`src/rtl/muldiv_sequencer.sv`:
```
// muldiv_sequencer
//   Shared iterative multiply/divide unit for the two issue lanes. Arbitrates
//   lane requests round-robin, runs one radix-2 shift-add (multiply) or
//   restoring shift-subtract (divide) step per cycle, applies the sign fix-up
//   and commits HI/LO before pulsing done back to the requesting lane.
//
//   Build option: MULDIV_EARLY_OUT_EN -- when defined, a multiply leaves CALC
//   as soon as no set multiplier bits remain (minimum one CALC cycle).
//
//   Ports
//     clk, rst_n              clock, asynchronous active-low reset
//     reqN_valid/op/a/b       lane N request (op: 00 MULT 01 MULTU 10 DIV 11 DIVU)
//     reqN_ready              lane N granted (accepted on valid & ready)
//     kill                    flush: aborts an operation in CALC or FIX
//     busy                    high in CALC, FIX and DONE
//     done, done_lane         one-cycle completion pulse and its lane
//     hi, lo                  HI/LO result registers
module muldiv_sequencer #(
  parameter int DATA_W = 32
) (
  input  logic              clk,
  input  logic              rst_n,
  input  logic              req0_valid,
  input  logic [1:0]        req0_op,
  input  logic [DATA_W-1:0] req0_a,
  input  logic [DATA_W-1:0] req0_b,
  output logic              req0_ready,
  input  logic              req1_valid,
  input  logic [1:0]        req1_op,
  input  logic [DATA_W-1:0] req1_a,
  input  logic [DATA_W-1:0] req1_b,
  output logic              req1_ready,
  input  logic              kill,
  output logic              busy,
  output logic              done,
  output logic              done_lane,
  output logic [DATA_W-1:0] hi,
  output logic [DATA_W-1:0] lo
);

  localparam int CNT_W = $clog2(DATA_W + 1);

  typedef enum logic [1:0] {IDLE, CALC, FIX, DONE} state_t;
  state_t state, state_next;

  logic              ptr;
  logic              grant;
  logic              grant_valid;
  logic              can_accept;
  logic              accept;
  logic [1:0]        sel_op;
  logic [DATA_W-1:0] sel_a;
  logic [DATA_W-1:0] sel_b;
  logic              sel_neg_a;
  logic              sel_neg_b;
  logic [DATA_W-1:0] sel_mag_a;
  logic [DATA_W-1:0] sel_mag_b;

  logic [CNT_W-1:0]    cnt;
  logic [1:0]          op_q;
  logic                lane_q;
  logic                neg_a_q;
  logic                neg_b_q;
  logic [DATA_W-1:0]   mag_a_q;
  logic [DATA_W-1:0]   mag_b_q;
  logic [2*DATA_W-1:0] prod_q;
  logic [2*DATA_W-1:0] mcand_q;
  // Multiplier (shifts right) for multiply; dividend/quotient (shifts left) for divide.
  logic [DATA_W-1:0]   work_q;
  logic [DATA_W-1:0]   rem_q;

  logic [2*DATA_W-1:0] mul_add;
  logic [DATA_W:0]     rem_shift;
  logic [DATA_W+1:0]   rem_diff;
  logic                div_ge;
  logic                last_iter;
  logic                signs_differ;
  logic [2*DATA_W-1:0] prod_fix;
  logic [DATA_W-1:0]   quo_fix;
  logic [DATA_W-1:0]   rem_fix;
  logic [DATA_W-1:0]   raw_a;
  logic                div_zero;

  // Arbitration: a lone valid lane wins, otherwise the pointer lane is granted.
  always_comb begin
    grant       = (req0_valid ^ req1_valid) ? req1_valid : ptr;
    grant_valid = grant ? req1_valid : req0_valid;
    can_accept  = (state == IDLE) && !kill;
    req0_ready  = can_accept && !grant;
    req1_ready  = can_accept && grant;
    accept      = can_accept && grant_valid;
    sel_op      = grant ? req1_op : req0_op;
    sel_a       = grant ? req1_a  : req0_a;
    sel_b       = grant ? req1_b  : req0_b;
    sel_neg_a   = !sel_op[0] && sel_a[DATA_W-1];
    sel_neg_b   = !sel_op[0] && sel_b[DATA_W-1];
    sel_mag_a   = sel_neg_a ? -sel_a : sel_a;
    sel_mag_b   = sel_neg_b ? -sel_b : sel_b;
  end

  always_comb begin
    mul_add   = work_q[0] ? (prod_q + mcand_q) : prod_q;
    rem_shift = {rem_q, work_q[DATA_W-1]};
    rem_diff  = {1'b0, rem_shift} - {2'b00, mag_b_q};
    div_ge    = !rem_diff[DATA_W+1];
`ifdef MULDIV_EARLY_OUT_EN
    last_iter = (cnt == CNT_W'(DATA_W - 1)) ||
                (!op_q[1] && (work_q[DATA_W-1:1] == '0));
`else
    last_iter = (cnt == CNT_W'(DATA_W - 1));
`endif
    signs_differ = !op_q[0] && (neg_a_q ^ neg_b_q);
    prod_fix     = signs_differ ? -prod_q : prod_q;
    quo_fix      = signs_differ ? -work_q : work_q;
    rem_fix      = (!op_q[0] && neg_a_q) ? -rem_q : rem_q;
    raw_a        = neg_a_q ? -mag_a_q : mag_a_q;
    div_zero     = (mag_b_q == '0);
  end

  always_ff @(posedge clk or negedge rst_n) begin
    if (!rst_n) state <= IDLE;
    else        state <= state_next;
  end

  always_comb begin
    state_next = state;
    case (state)
      IDLE:    if (accept) state_next = CALC;
      CALC:    if (kill) state_next = IDLE;
               else if (last_iter) state_next = FIX;
      FIX:     state_next = kill ? IDLE : DONE;
      DONE:    state_next = IDLE;
      default: state_next = IDLE;
    endcase
  end

  assign busy      = (state != IDLE);
  assign done      = (state == DONE);
  assign done_lane = done && lane_q;

  always_ff @(posedge clk or negedge rst_n) begin
    if (!rst_n) begin
      ptr     <= 1'b0;
      cnt     <= '0;
      op_q    <= '0;
      lane_q  <= 1'b0;
      neg_a_q <= 1'b0;
      neg_b_q <= 1'b0;
      mag_a_q <= '0;
      mag_b_q <= '0;
      prod_q  <= '0;
      mcand_q <= '0;
      work_q  <= '0;
      rem_q   <= '0;
      hi      <= '0;
      lo      <= '0;
    end else begin
      case (state)
        IDLE: begin
          if (accept) begin
            ptr     <= ~grant;
            lane_q  <= grant;
            op_q    <= sel_op;
            neg_a_q <= sel_neg_a;
            neg_b_q <= sel_neg_b;
            mag_a_q <= sel_mag_a;
            mag_b_q <= sel_mag_b;
            cnt     <= '0;
            prod_q  <= '0;
            rem_q   <= '0;
            mcand_q <= {{DATA_W{1'b0}}, sel_mag_a};
            work_q  <= sel_op[1] ? sel_mag_a : sel_mag_b;
          end
        end
        CALC: begin
          cnt <= cnt + 1'b1;
          if (op_q[1]) begin
            rem_q  <= div_ge ? rem_diff[DATA_W-1:0] : rem_shift[DATA_W-1:0];
            work_q <= {work_q[DATA_W-2:0], div_ge};
          end else begin
            prod_q  <= mul_add;
            mcand_q <= mcand_q << 1;
            work_q  <= work_q >> 1;
          end
        end
        FIX: begin
          if (!kill) begin
            if (!op_q[1]) begin
              hi <= prod_fix[2*DATA_W-1:DATA_W];
              lo <= prod_fix[DATA_W-1:0];
            end else if (div_zero) begin
              hi <= raw_a;
              lo <= '1;
            end else begin
              // Signed overflow (MIN / -1) falls out naturally: |MIN| / 1
              // negated wraps back to MIN with a zero remainder.
              hi <= rem_fix;
              lo <= quo_fix;
            end
          end
        end
        default: ;
      endcase
    end
  end

endmodule
```
`config.mk`:
```
export PLATFORM = ihp-sg13g2
export DESIGN_NAME = muldiv_sequencer
export DESIGN_NICKNAME = d
export VERILOG_FILES = /design/src/rtl/muldiv_sequencer.sv
export SDC_FILE = /design/constraint.sdc
export NUM_CORES = 1
export LEC_CHECK = 0
export CORE_ASPECT_RATIO = 0.5
export CORE_MARGIN = 20
export CORE_UTILIZATION = 40
export CTS_CLUSTER_DIAMETER = 60
export CTS_CLUSTER_SIZE = 7
export DETAILED_ROUTE_END_ITERATION = 10
export DONT_BUFFER_PORTS = 1
export SLEW_MARGIN = 20
export SYNTH_ARGS = -nofsm -noshare
export SYNTH_HDL_FRONTEND = slang
export SYNTH_SLANG_ARGS = --single-unit
```
`constraint.sdc`:
```
create_clock -name clk -period 2.9 [get_ports clk]
set_clock_uncertainty 0.2 [all_clocks]
set_input_delay 0.29 -clock clk [delete_from_list [all_inputs] [get_ports clk]]
set_output_delay 0.29 -clock clk [all_outputs]
set_load 0.005 [all_outputs]
```
==> impl_metrics.py <==
metrics = {
    "synthesis": {
        "synth_comb_area_leader": "simple AND/OR/NAND/NOR gates",
        "yosys_warnings": 1,
        "netlist_area_um2": 48350,
        "synth-compound-area-share": 0.1901,
        "synth_area_leader_cell": "dfrbpq_1",
        "synth_mux_area_frac": 0.04278,
        "syn_nets": 3752,
        "yosys.area_share.simple": 0.2263,
        "synthCells": 3615,
        "yosys-top-cells-count": "o21ai_1, nand2_1, buf_1",
        "synthFlopType": "dfrbpq_1",
        "yosys.area_share.xor_xnor": 0.1141,
        "synthTopCellsByArea": "dfrbpq_1, o21ai_1, xnor2_1",
        "synth_top_area_frac": 0.3384,
        "yosysUniqueCellTypes": 34,
        "yosysSeqAreaShare": 0.3384,
        "yosysMostFrequentCell": "o21ai_1",
        "ys_ff_latch": 334,
        "avgSynthCellArea_um2": 13.37,
    },
    "pwr": {
        "p_seq_frac": 0.411,
        "power.total_w": 0.02043,
        "power_per_cell_area_nw_per_um2": 372.2,
        "switching_share": 0.3211,
        "p_int_w": 0.01387,
        "vdd_drop_max_uv": 24690,
        "p_switching_w": 0.006561,
        "clockPowerShare": 0.245,
        "combPwrFrac": 0.343,
        "power.leakage_nw": 4299,
    },
    "sta": {
        "relSlewSlack": 0.4426,
        "fin_ws_ns": -0.1268,
        "hold_violations": 0,
        "fin_tns_setup_ns": -2.569,
        "setup-violations-final": 44,
        "rsz0062_at_grt": "true",
        "drv_fanout": 1,
        "min_period_over_period": 1.044,
        "finalCriticalPeriod_ns": 3.027,
        "tightest_slew_ns": 1.398,
        "slew_viol_final": 0,
        "max_freq_mhz": 330.4,
    },
    "layout": {
        "regArea_um2": 16370,
        "layout.nets": 4142,
        "multi_input_area_um2": 28180,
        "diodes": 0,
        "final_layout_size_suffix_gt1_frac": 0.08381,
        "fillers": 7129,
        "area_delta_synth_final_pct": 13.55,
    },
    "drt": {
        "drc": 0,
        "drt_wl_total_um": 127100,
        "dr.pass1.iters": 6,
        "antenna_left": 0,
        "dr_total_vias": 26710,
        "routedWlPerCell_um": 31.61,
        "drt_iter0_drc": 1917,
        "vias_per_cell": 6.642,
    },
    "clock_network": {
        "clk_path_buf_depth": 3,
        "cts-htree-levels": 3,
        "clock_sinks": 334,
        "cts_tree": "done",
        "clk_pin_slew_ns": 0.02,
        "clock_latency_ns": 0.29,
        "numCtsBuffers": 61,
        "root_buffer": "buf_16",
    },
    "global_routing": {
        "grt_use_total": 0.1027,
        "grt_pass1_vias": 25220,
        "gr-total-overflow": 0,
        "grt_max_degree": 335,
        "grt_pass1_wl_um": 184000,
        "antenna_found_initial": 0,
    },
    "run_status": {
        "outcome": "finished with violations",
        "violations": "max-fanout violations, negative setup slack",
    },
    "placement": {
        "port_buffers": 0,
        "post-dp-hpwl_um": 100100,
        "dp_slack_ns": -0.2651,
        "place_congestion": 0.5439,
    },
    "worst_setup_path": {
        "worstSetupPathType": "flip-flop to flip-flop",
        "critPathCaptureType": "flip-flop",
        "cp-startpoint": "rem_q[6]",
        "cp.arrival_ns": 2.99,
        "worstReg2RegEnd": "rem_q[16]",
        "timing.rr.start": "rem_q[6]",
        "cp_max_fo": 8,
        "crit_path_end": "rem_q[16]",
        "rr_worst_depth": 19,
        "start_kind": "flip-flop",
        "reg2reg_slack_ns": -0.13,
        "worstPathRequired_ns": 2.86,
    },
    "die": {
        "io-pin-count": 206,
        "die_x_um": 531.7,
        "n_tap_cell": 0,
        "start_util": 0.4070,
        "die_area_um2": 152000,
        "die_y_um": 285.8,
        "placementRows": 64,
        "core_area_um2": 118800,
    },
    "worst_hold_path": {
        "hold_class": "flip-flop to flip-flop",
    },
    "flow_run": {
        "maxCapViolCount": 0,
    },
}
[how the worst min path moves through the flow]
stage                 from     end  depth (start not counted)
CTS                 lane_q  lane_q                          2
global placement    lane_q  lane_q                          2
finish              lane_q  lane_q                          2
floorplan           lane_q  lane_q                          2
detailed placement  lane_q  lane_q                          2
global route        lane_q  lane_q                          2
[final cells by class]
class	count	share of cell area
clock buffer	68	0.05539
clock inverter	11	0.001355
inverter	115	0.01170
multi-input combinational	2703	0.5133
sequential	334	0.2982
timing repair buffer	790	0.1201
[through the flow]
step           cells  area, um2  hold slack [ns]    util
6_report        4021      54900          0.09080  0.4622
3_5_place_dp    3783      49550          0.08280  0.4171
4_1_cts         3926      53300          0.08966  0.4487
3_3_place_gp    3783      49550          0.07766  0.4171
2_1_floorplan   3615      48350          0.06156       -
5_1_grt         4021      54900           0.1107  0.4622
[worst max-delay path, cell delays in order (launching register included)]
cell and delay [ns]:
dfrbpq_1 0.21, nand2b_1 0.10, a221oi_1 0.17, nor3_2 0.09, a221oi_1 0.18, buf_2 0.13
nand3_1 0.14, a221oi_1 0.26, nor3_2 0.10, o21ai_1 0.09, nand4_1 0.12, and4_1 0.13
nand2b_1 0.08, and2_1 0.09, a221oi_1 0.15, buf_4 0.20, buf_16 0.11, nand3_1 0.13
xor2_1 0.14, o21ai_1 0.08
[cell families (layout without fill, tap and decap cells)]
logic type                after synthesis  in the layout
AOI/OAI and AO/OA                     930            930
xor gates and xnor gates              380            380
buffers and inverters                 578            984
DFF                                   334            334
muxes                                 114            114
and+or+nand+nor                      1279           1279
[power by group through the flow]
stage	registers [W]	logic [W]	clock network (W)
6_report	0.00840	0.00701	0.00502
5_1_grt	0.00849	0.00759	0.00518
4_1_cts	0.00838	0.00644	0.00500
3_5_place_dp	0.00842	0.00630	0
3_3_place_gp	0.00839	0.00620	0
2_1_floorplan	0.00777	0.00484	0
[routing by layer]
metal   part of all wire  up-vias  GRT usage  wire length (um)
Metal4             0.054       51   0.002340              6802
Metal2              0.47    12530     0.2320             59590
Metal3              0.47     1017     0.1791             59790
Metal1                 -    13110          -                 -
Metal5            0.0072        -   0.002177               921
[state kept, by name, summed over array words and instances (netlist names)]
register / cells
hi: 32
state: 2
mcand_q: 64
prod_q: 64
mag_b_q: 32
rem_q: 32
lo: 32
neg_a_q: 1
neg_b_q: 1
work_q: 32
lane_q: 1
mag_a_q: 32
ptr: 1
cnt: 6
op_q: 2
[cell usage in the layout (no fill, tap or decap), drive strengths merged, types with 58 or more instances in the layout]
cell / synthesis / routed
buf: 463 / 854
o21ai: 485 / 485
nand2: 474 / 474
dfrbpq: 334 / 334
nor2: 254 / 254
a21oi: 250 / 250
xnor2: 242 / 242
xor2: 138 / 138
inv: 115 / 126
mux2: 114 / 114
and2: 94 / 94
a21o: 91 / 91
nor3: 89 / 89
nand3: 67 / 67
a221oi: 65 / 65
nand2b: 58 / 58
[repair_timing]
action,4_1_cts,5_1_grt
gates resized for setup,29,144
setup buffers,62,115
pin swaps,39,115
endpoints found under the hold margin,3,0
endpoints found under the setup margin,51,123
hold buffers,4,0
Power figures use the tool's default switching activity.
